<file path="config.mk">
export PLATFORM = asap7
export DESIGN_NAME = iob_prescaler
export DESIGN_NICKNAME = d
export VERILOG_FILES = /design/src/rtl/iob_prescaler_pkg.sv /design/src/rtl/iob_prescaler_shadow.sv /design/src/rtl/iob_prescaler.sv
export SDC_FILE = /design/constraint.sdc
export NUM_CORES = 1
export LEC_CHECK = 0
export BUFFER_PORTS_ARGS = -buffer_cell BUFx2_ASAP7_75t_R
export CAP_MARGIN = 20
export CORE_MARGIN = 2
export CORE_UTILIZATION = 65
export CORNER = WC
export CTS_CLUSTER_DIAMETER = 25
export DETAILED_ROUTE_END_ITERATION = 8
export PLACE_DENSITY_LB_ADDON = 0.05
export SYNTH_ARGS = -nofsm -noshare
export SYNTH_HDL_FRONTEND = slang
export SYNTH_SLANG_ARGS = --single-unit
</file>
<file path="constraint.sdc">
# times in ps, capacitances in fF
create_clock -name clk_i -period 1295 [get_ports clk_i]
set_clock_uncertainty 20 [all_clocks]
set_input_delay 64.75 -clock clk_i [delete_from_list [all_inputs] [get_ports clk_i]]
set_output_delay 64.75 -clock clk_i [all_outputs]
set_load 5 [all_outputs]
</file>
<file path="src/rtl/iob_prescaler_pkg.sv">
// iob_prescaler_pkg: build defaults and FSM state encoding shared by the prescaler files
package iob_prescaler_pkg;
    localparam int IOB_PRESCALER_DATA_W = 16;
    localparam int IOB_PRESCALER_RST_DIV = 0;
    typedef enum logic {IDLE = 1'b0, RUN = 1'b1} state_e;
endpackage

</file>
<file path="src/rtl/iob_prescaler_shadow.sv">
// iob_prescaler_shadow: divisor register, shadow/pending handshake and same-cycle bypass
module iob_prescaler_shadow #(
    parameter int DATA_W  = 16,
    parameter int RST_DIV = 0
) (
    input  logic              clk_i,
    input  logic              rst_i,
    input  logic              cke_i,
    input  logic              run_i,
    input  logic              tick_i,
    input  logic              stop_i,
    input  logic [DATA_W-1:0] div_i,
    input  logic              div_valid_i,
    output logic              div_ready_o,
    output logic [DATA_W-1:0] reload_o
);
    logic [DATA_W-1:0] div_r_q, div_r_d, shadow_q, shadow_d;
    logic              pend_q, pend_d, accept, commit;
    assign accept      = cke_i & div_valid_i & ~pend_q;
    assign div_ready_o = ~pend_q;
    assign reload_o    = accept ? div_i : pend_q ? shadow_q : div_r_q;
    // A new divisor may become active only while idle, at a tick, or when leaving RUN
    assign commit      = ~run_i | tick_i | stop_i;
    always_comb begin
        div_r_d  = commit ? reload_o : div_r_q;
        pend_d   = commit ? 1'b0 : (pend_q | accept);
        shadow_d = (~commit & accept) ? div_i : shadow_q;
    end
    always_ff @(posedge clk_i) begin
        if (rst_i) begin
            div_r_q  <= DATA_W'(RST_DIV);
            shadow_q <= '0;
            pend_q   <= 1'b0;
        end else if (cke_i) begin
            div_r_q  <= div_r_d;
            shadow_q <= shadow_d;
            pend_q   <= pend_d;
        end
    end
endmodule

</file>
<file path="src/rtl/iob_prescaler.sv">
// iob_prescaler: programmable tick generator; IOB_PRESCALER_ONESHOT_EN adds oneshot_i
module iob_prescaler
    import iob_prescaler_pkg::*;
#(
    parameter int DATA_W  = IOB_PRESCALER_DATA_W,
    parameter int RST_DIV = IOB_PRESCALER_RST_DIV
) (
    input  logic              clk_i,
    input  logic              cke_i,
    input  logic              rst_i,
    input  logic [DATA_W-1:0] div_i,
    input  logic              div_valid_i,
    output logic              div_ready_o,
    input  logic              start_i,
    input  logic              stop_i,
`ifdef IOB_PRESCALER_ONESHOT_EN
    input  logic              oneshot_i,
`endif
    output logic              busy_o,
    output logic              tick_o
);
    state_e            state_q, state_d;
    logic [DATA_W-1:0] cnt_q, cnt_d, reload;
    logic              os_q, os_d, os_in;
`ifdef IOB_PRESCALER_ONESHOT_EN
    assign os_in = oneshot_i;
`else
    assign os_in = 1'b0;
`endif
    assign busy_o = state_q == RUN;
    assign tick_o = (state_q == RUN) & (cnt_q == '0) & cke_i;
    iob_prescaler_shadow #(.DATA_W(DATA_W), .RST_DIV(RST_DIV)) u_shadow (
        .clk_i       (clk_i),
        .rst_i       (rst_i),
        .cke_i       (cke_i),
        .run_i       (state_q == RUN),
        .tick_i      (tick_o),
        .stop_i      (stop_i),
        .div_i       (div_i),
        .div_valid_i (div_valid_i),
        .div_ready_o (div_ready_o),
        .reload_o    (reload)
    );
    always_comb begin
        state_d = state_q;
        cnt_d   = cnt_q;
        os_d    = os_q;
        if (state_q == IDLE) begin
            if (start_i & ~stop_i) begin
                state_d = RUN;
                cnt_d   = reload;
                os_d    = os_in;
            end
        end else if (stop_i) begin
            state_d = IDLE;
            os_d    = 1'b0;
        end else if (cnt_q == '0) begin
            cnt_d   = reload;
            state_d = os_q ? IDLE : RUN;
            os_d    = 1'b0;
        end else begin
            cnt_d = cnt_q - 1'b1;
        end
    end
    always_ff @(posedge clk_i) begin
        if (rst_i) begin
            state_q <= IDLE;
            cnt_q   <= '0;
            os_q    <= 1'b0;
        end else if (cke_i) begin
            state_q <= state_d;
            cnt_q   <= cnt_d;
            os_q    <= os_d;
        end
    end
endmodule

</file>
==> out/results.ini, run 1 <==
[detailed_routing]
drt-m2-wl_um=341
ant_nets=0
firstDrtPassIters=4
route.detailed.drc=0
drt_iter0_markers=114
totalWireLength_um=878
wl_m3_um=408
m4_wirelength_um=101
vias=3307
via_per_inst=7.930
wl_per_cell_um=2.106

[finish]
utilization_pct=69.29
areaGrowthSynthToFinish_pct=2.301
antenna_cells=0
drive_gt1_share_pct=36.97
fin_nets=378

[floorplan]
coreArea_um2=67.36
num_rows=30
start_util_pct=67.73
die_y_um=12.38
dieArea_um2=153.2
ios=25
die_w_um=12.38

[synth]
yosys.area.top_type=DFFHQNx1
yosys_warnings=1
synth_top_area_share_pct=31.96
async_flop_share_pct=0
synthFlopType=DFFHQNx1
synth-simple-area-share_pct=27.80
synth_nets=386
synthTopCellsByCount=50 x DFFHQNx1, 46 x OA211x2, 38 x NAND2x1
synth.area.top_cells=DFFHQNx1 32%, OA211x2 12%, NAND2x1 7.3%, BUFx2 5.0%, AND3x1 3.8%
synthAdderAreaFrac_pct=0
synth_cell_types=34
synth.avg_cell_area_um2=0.1253
ys_seq_elements=50
synth-seq-area-share_pct=31.96
synthXorXnorAreaFrac_pct=0.7031
postSynthCellCount=364
netlist_area_um2=45.62
synth_comb_area_leader=simple AND/OR/NAND/NOR gates
synth_most_common_cell=DFFHQNx1
synth_compound_area_share_pct=26.40

[pwr]
total_power_w=0.00009032
powerDensity_mw_per_mm2=1935
ir_worst_vdd_mv=0.5200
leakagePower_nw=555.8

[placed_design]
gp_congestion=0.5838
port_buffers=24
dpl.hpwl_um=573.9

[clocking]
clock-sinks=50
cts_made_buffers=5
path_clk_slew_ps=81
clockBufferDepth=2
htreeDepth=2
clockRootBuffer=BUFx2
clk_latency_ps=92
tritoncts=done

[grt]
overflow=0
grt.total_usage_pct=6.812
grt_max_degree=48
grt_pass1_vias=2826
grt_pass1_wl_um=1376

[sta]
min_period_ps=563.0
relSlewSlack_pct=19.49
finalCritPeriodShare_pct=43.48
fin_tns_setup_ps=0
slew_viol_final=0
fmax_ghz=1.776
rsz0062_at_grt=no
worst_pin_slew_ps=257.6
hold_violations=0
finalSetupViolCount=0

[job]
max-cap-violations=0

[setup_path]
critPathCaptureType=output pin
cp.arrival_ps=478
worst-path-max-fanout=12
required_ps=1210
path_class=flip-flop to output pin
cp-start-kind=flip-flop

[outcome]
status=completed

[hold_path]
min_path_type=primary input to flip-flop

==> layout by cell type, fill, tap and decap left out, types with 5 or more instances in the layout <==
cell type | synthesis | layout
OR3x1 | 20 | 20
AOI21x1 | 5 | 5
OR2x2 | 5 | 5
INVx1 | 21 | 20
AOI211x1 | 5 | 5
NOR2x1 | 20 | 20
AND2x2 | 9 | 9
AND3x1 | 20 | 20
AND5x1 | 6 | 6
AO221x1 | 11 | 11
NAND2x1 | 38 | 38
AO21x1 | 10 | 10
BUFx2 | 31 | 47
DFFHQNx1 | 50 | 50
OA211x2 | 46 | 46
AND4x1 | 10 | 10
OA21x2 | 7 | 7
OAI21x1 | 6 | 6
==> cell families after synthesis <==
| group | count (synthesis) |
|---|---|
| buf+inv | 79 |
| compound gates | 98 |
| flops | 50 |
| simple gates | 135 |
| xor+xnor | 2 |
==> what timing repair did <==
item,in CTS,in global routing
setup buffers,0,0
hold endpoints to repair,17,0
gates resized for setup,0,0
hold buffers,17,0
endpoints found under the setup margin,0,0
==> state kept, by name, summed over array words and instances (netlist names) <==
register and flops:
busy_o 1, cnt_q 16, u_shadow.div_r_q 16, u_shadow.pend_q 1, u_shadow.shadow_q 16
==> per-stage QoR <==
| step | hold WS (ps) | setup WS, ps | std cells | cell area, um2 |
|---|---|---|---|---|
| 3_3_place_gp | 71.02 | 767.3 | 392 | 44.21 |
| 5_1_grt | 9.568 | 717.9 | 417 | 46.67 |
| 4_1_cts | 11.29 | 733.0 | 417 | 46.67 |
| 6_report | 9.948 | 732.0 | 417 | 46.67 |
| 2_1_floorplan | 68.57 | 810.0 | 364 | 45.62 |
| 3_5_place_dp | 71.16 | 763.6 | 392 | 44.21 |
==> per-layer routing <==
| metal | GRT usage, % | part of all wire (%) |
|---|---|---|
| M2 | 16.30 | 39 |
| M7 | 0 | 0 |
| M3 | 13.04 | 46 |
| M5 | 1.529 | 3.1 |
| M4 | 2.224 | 12 |
| M6 | 0 | 0 |
==> critical path, stage by stage, from the launching register on <==
cell and delay (ps):
DFFHQNx1 122, AND5x2 100, AND3x4 60, AND5x1 61, BUFx2 44
==> where the power goes <==
group | switching [W] | internal (W) | total [W]
clock | 0.0000132 | 0.0000102 | 0.0000234
combinational | 0.0000122 | 0.0000125 | 0.0000251
sequential | 0.00000209 | 0.0000396 | 0.0000418
==> cell type report <==
class,instances,area [um2]
fill,367,20.69
sequential,50,14.58
inverter,22,1.006
clock buffer,6,0.8019
clock inverter,2,0.4228
timing repair buffer,42,3.062
tap,60,1.750
multi-input combinational,235,25.05
==> path summary, 6_finish.rpt <==
| kind | from | endpoint | slack (ps) | cells past startpoint |
|---|---|---|---|---|
| worst max-delay path | cnt_q[3]$_SDFFE_PP0P_ | tick_o | 732 | 4 |
| worst min-delay path | start_i | cnt_q[12]$_SDFFE_PP0P_ | 10 | 3 |
| worst min register to register | u_shadow.div_r_q[13]$_SDFFE_PP0P_ | u_shadow.div_r_q[13]$_SDFFE_PP0P_ | 71 | 2 |
| worst max register to register | cnt_q[3]$_SDFFE_PP0P_ | u_shadow.div_r_q[14]$_SDFFE_PP0P_ | 743 | 5 |
Note: power is estimated with default switching activity, not from simulation.
==> inputs of run 2 (changes only) <==
--- a/config.mk
+++ b/config.mk
@@ -8,7 +8,7 @@
 export BUFFER_PORTS_ARGS = -buffer_cell BUFx2_ASAP7_75t_R
 export CAP_MARGIN = 20
 export CORE_MARGIN = 2
-export CORE_UTILIZATION = 65
+export CORE_UTILIZATION = 61
 export CORNER = WC
 export CTS_CLUSTER_DIAMETER = 25
 export DETAILED_ROUTE_END_ITERATION = 8
==> constraint.sdc (replaced) <==
# times in ps, capacitances in fF
create_clock -name clk_i -period 590 [get_ports clk_i]
set_clock_uncertainty 20 [all_clocks]
set_input_delay 29.5 -clock clk_i [delete_from_list [all_inputs] [get_ports clk_i]]
set_output_delay 29.5 -clock clk_i [all_outputs]
set_load 5 [all_outputs]
==> out/results.ini, run 2 (same netlist as run 1, synthesis figures left out) <==
[outcome]
status=completed

[pwr]
ir_worst_vdd_mv=1.226
combPwrFrac_pct=30.9
internal-power_w=0.0001257
clkPwrFrac_pct=19.1
total_power_w=0.0001831
seqPwrFrac_pct=50.0
power.switching_w=0.00005683
leakagePower_nw=570.0
swShare_pct=31.04
powerDensity_mw_per_mm2=3826

[placed_design]
dpl.hpwl_um=603.3
dp_slack_ps=81.28
place_area_um2=44.79
dp_cells=401
gp_congestion=0.5653
port_buffers=24

[finish]
final_common_cell=BUFx2
finish.instance_area_um2=47.85
areaGrowthSynthToFinish_pct=4.889
finalNonFillerCells=443
reg.largest.list=cnt_q (16), u_shadow.div_r_q (16), u_shadow.shadow_q (16)
antenna_cells=0
final_cell_mix=72 x BUFx2, 50 x DFFHQNx1, 46 x OA211x2
fin_nets=402
drive_gt1_share_pct=40.94

[clocking]
tritoncts=done
clockBufferDepth=2
htreeDepth=2
clockRootBuffer=BUFx2
cts_made_buffers=5
path_clk_slew_ps=70
clock-sinks=50
postCtsSetupBuffers=0
clk_latency_ps=88

[setup_path]
critPathCaptureType=flip-flop
path_class=flip-flop to flip-flop
slowest_delay_ps=121
cp_cell_sequence=AND5x2, AND3x4, AO21x2, OA211x2
required_ps=632
cp.arrival_ps=568
slowest_stage=AO21x2
worst-path-max-fanout=32
cp-start-kind=flip-flop
crit_buf_inv=0
cp_top_family=compound AO/OA/AOI/OAI gates

[floorplan]
dieArea_um2=160.0
start_util_pct=63.48
coreArea_um2=71.86
ios=25
die_y_um=12.65
die_w_um=12.65
num_rows=31

[grt]
grt.total_usage_pct=6.586
grt_pass1_wl_um=1422
grt_pass1_vias=2921
overflow=0
grt_max_degree=33

[job]
max-cap-violations=0

[detailed_routing]
route.detailed.drc=0
ant_nets=0
firstDrtPassIters=4
via_per_inst=7.508
vias=3326
m4_wirelength_um=88
drt_iter0_markers=152
drt-m2-wl_um=362
wl_per_cell_um=2.007
totalWireLength_um=889
wl_m3_um=413

[sta]
relSlewSlack_pct=29.48
slew_viol_final=0
fmax_ghz=1.902
worst_pin_slew_ps=225.7
finalCritPeriodShare_pct=89.10
fin_tns_setup_ps=0
hold_violations=0
finalWorstSetupSlack_ps=64.31
min_period_ps=525.7
rsz0062_at_grt=no
finalSetupViolCount=0

[hold_path]
min_path_type=primary input to flip-flop

run 2: tightest hold or removal path, stage by stage:
cell and delay (ps):
BUFx2 44, NOR2x1 27, OA21x2 38
run 2: layout make-up:
type | instances | area, um2
well taps | 62 | 1.808
multi-input cells | 235 | 25.05
clock buffers | 7 | 0.5103
flip-flops and latches | 50 | 14.58
repair buffers | 66 | 4.826
fillers | 374 | 24.01
clock inverters | 1 | 0.07290
inverters | 22 | 1.006
run 2: final timing paths:
check	startpoint	cells past startpoint	endpoint	slack [ps]
min	cke_i	3	busy_o$_SDFFE_PP0P_	3
min reg2reg	u_shadow.div_r_q[15]$_SDFFE_PP0P_	2	u_shadow.div_r_q[15]$_SDFFE_PP0P_	71
max reg2reg	cnt_q[3]$_SDFFE_PP0P_	4	u_shadow.shadow_q[6]$_SDFFE_PP0P_	64
max	cnt_q[3]$_SDFFE_PP0P_	4	u_shadow.shadow_q[6]$_SDFFE_PP0P_	64
run 2: metal layers:
layer	GRT usage (%)	part of all wire, %
M7	0	0
M6	0	0
M5	1.850	2.8
M4	1.879	9.9
M3	12.43	46
M2	15.89	41
run 2: per-stage QoR:
step / util, % / hold WS, ps
global placement: 62.32 / 67.33
detailed placement: 62.32 / 67.49
CTS: 66.59 / 0.3693
finish: 66.59 / 3.120
floorplan: - / 48.47
global route: 66.59 / 0.4891
run 2: power by group through the flow:
| stage | logic (W) | registers (W) | clock network (W) |
|---|---|---|---|
| 6_report | 0.0000566 | 0.0000915 | 0.0000350 |
| 5_1_grt | 0.0000590 | 0.0000919 | 0.0000374 |
| 4_1_cts | 0.0000561 | 0.0000914 | 0.0000349 |
| 3_3_place_gp | 0.0000527 | 0.0000946 | 0 |
| 2_1_floorplan | 0.0000524 | 0.0000942 | 0 |
| 3_5_place_dp | 0.0000531 | 0.0000946 | 0 |
run 2: timing repair:
item | 4_1_cts | 5_1_grt
hold buffers | 34 | 0
hold endpoints to repair | 20 | 0
setup endpoints to repair | 0 | 0
gates resized for setup | 0 | 0
==> inputs of run 3 (changes only) <==
--- a/config.mk
+++ b/config.mk
@@ -6,13 +6,12 @@
 export NUM_CORES = 1
 export LEC_CHECK = 0
 export BUFFER_PORTS_ARGS = -buffer_cell BUFx2_ASAP7_75t_R
-export CAP_MARGIN = 20
 export CORE_MARGIN = 2
 export CORE_UTILIZATION = 61
 export CORNER = WC
 export CTS_CLUSTER_DIAMETER = 25
 export DETAILED_ROUTE_END_ITERATION = 8
-export PLACE_DENSITY_LB_ADDON = 0.05
+export PLACE_DENSITY = 0.93
 export SYNTH_ARGS = -nofsm -noshare
 export SYNTH_HDL_FRONTEND = slang
 export SYNTH_SLANG_ARGS = --single-unit
==> out/results.ini, run 3 (same netlist as run 1, synthesis figures left out) <==
[outcome]
status=completed

[clocking]
path_clk_slew_ps=67
clk_latency_ps=86
htreeDepth=2
clock-sinks=50
clockRootBuffer=BUFx2
cts_made_buffers=5
tritoncts=done
clockBufferDepth=2

[floorplan]
start_util_pct=63.48
ios=25
dieArea_um2=160.0
num_rows=31
coreArea_um2=71.86
die_w_um=12.65
die_y_um=12.65

[detailed_routing]
wl_per_cell_um=1.991
totalWireLength_um=886
vias=3396
drt_iter0_markers=98
route.detailed.drc=0
ant_nets=0
via_per_inst=7.631
firstDrtPassIters=4

[finish]
final-seq-area_um2=14.58
reg.largest.list=cnt_q (16), u_shadow.div_r_q (16), u_shadow.shadow_q (16)
drive_gt1_share_pct=41.25
finish.instance_area_um2=48.17
multiInputGateArea_um2=25.05
antenna_cells=0
areaGrowthSynthToFinish_pct=5.592
finalNonFillerCells=445
final_common_cell=BUFx2
fin_nets=404
final_cell_mix=73 x BUFx2, 50 x DFFHQNx1, 46 x OA211x2
fill_cells=328

[sta]
slew_viol_final=0
hold_violations=0
finalCritPeriodShare_pct=89.43
finalSetupViolCount=0
relSlewSlack_pct=27.38
min_period_ps=527.6
worst_pin_slew_ps=232.4
fmax_ghz=1.895
rsz0062_at_grt=no
finalWorstSetupSlack_ps=62.38
fin_tns_setup_ps=0

[pwr]
powerDensity_mw_per_mm2=3916
ir_worst_vdd_mv=1.028
leakagePower_nw=577.1

[setup_path]
path_class=flip-flop to flip-flop
worst-path-max-fanout=32
critPathCaptureType=flip-flop
cp.arrival_ps=570
required_ps=632
cp-start-kind=flip-flop

[job]
max-cap-violations=0

[grt]
grt_pass1_wl_um=1422
grt_max_degree=33
grt.total_usage_pct=6.505
overflow=0
grt_pass1_vias=3077

[placed_design]
dp_cells=400
gp_congestion=0.5601
dp_slack_ps=87.83
dpl.hpwl_um=583
place_area_um2=44.72
port_buffers=24

[hold_path]
min_path_type=primary input to flip-flop

[run 3: cell count changes in the layout (fill, tap and decap cells not counted)]
| cell | change |
|---|---|
| BUFx10 | +1 |
| BUFx2 | +1 |
| BUFx4f | +1 |
| INVx3 | -1 |
[run 3: critical path: stages, from the launching register on]
cell and delay, ps:
DFFHQNx1 118, AND5x2 98, AND3x4 58, AO21x2 112, OA211x2 77
[run 3: what timing repair did]
item                                   4_1_cts  5_1_grt
gates resized for setup                      0        0
hold buffers                                36        1
setup buffers                                0        0
endpoints found under the hold margin       21        1
[run 3: routing by layer]
| layer | vias up | track usage, % | routed length (um) |
|---|---|---|---|
| M3 | 258 | 13.64 | 441 |
| M2 | 1790 | 13.95 | 312 |
| M1 | 1319 | - | - |
| M5 | 0 | 1.750 | 25 |
| M6 | 0 | 0 | 0 |
| M4 | 29 | 2.074 | 106 |
| M7 | - | 0 | 0 |
[run 3: cell type report]
| cell class | instances | share of cell area (%) |
|---|---|---|
| Tap cell | 62 | 3.753 |
| Inverter | 22 | 2.088 |
| Timing Repair Buffer | 68 | 10.32 |
| Clock buffer | 8 | 1.574 |
| Sequential cell | 50 | 30.27 |
| Multi-Input combinational cell | 235 | 52.00 |
[run 3: worst paths after layout]
kind | cells after the start | endpoint | from | slack [ps]
max | 4 | u_shadow.shadow_q[7]$_SDFFE_PP0P_ | cnt_q[3]$_SDFFE_PP0P_ | 62
min | 4 | cnt_q[12]$_SDFFE_PP0P_ | start_i | 8
max reg2reg | 4 | u_shadow.shadow_q[7]$_SDFFE_PP0P_ | cnt_q[3]$_SDFFE_PP0P_ | 62
min reg2reg | 2 | u_shadow.div_r_q[13]$_SDFFE_PP0P_ | u_shadow.div_r_q[13]$_SDFFE_PP0P_ | 76
[run 3: metrics by stage]
| stage | hold WS [ps] | total power (W) | utilization (%) |
|---|---|---|---|
| 6_report | 8.118 | 0.0001886 | 67.03 |
| 5_1_grt | 1.907 | 0.0001932 | 67.03 |
| 4_1_cts | 1.093 | 0.0001876 | 66.93 |
| 3_5_place_dp | 67.60 | 0.0001475 | 62.22 |
| 3_3_place_gp | 67.45 | 0.0001466 | 62.22 |
| 2_1_floorplan | 48.47 | 0.0001466 | - |
[run 3: where the power goes]
part           internal [W]  switching [W]  total (W)
clock network     0.0000161      0.0000241  0.0000402
logic             0.0000291      0.0000277  0.0000572
registers         0.0000868     0.00000435  0.0000913
total              0.000132      0.0000561   0.000189
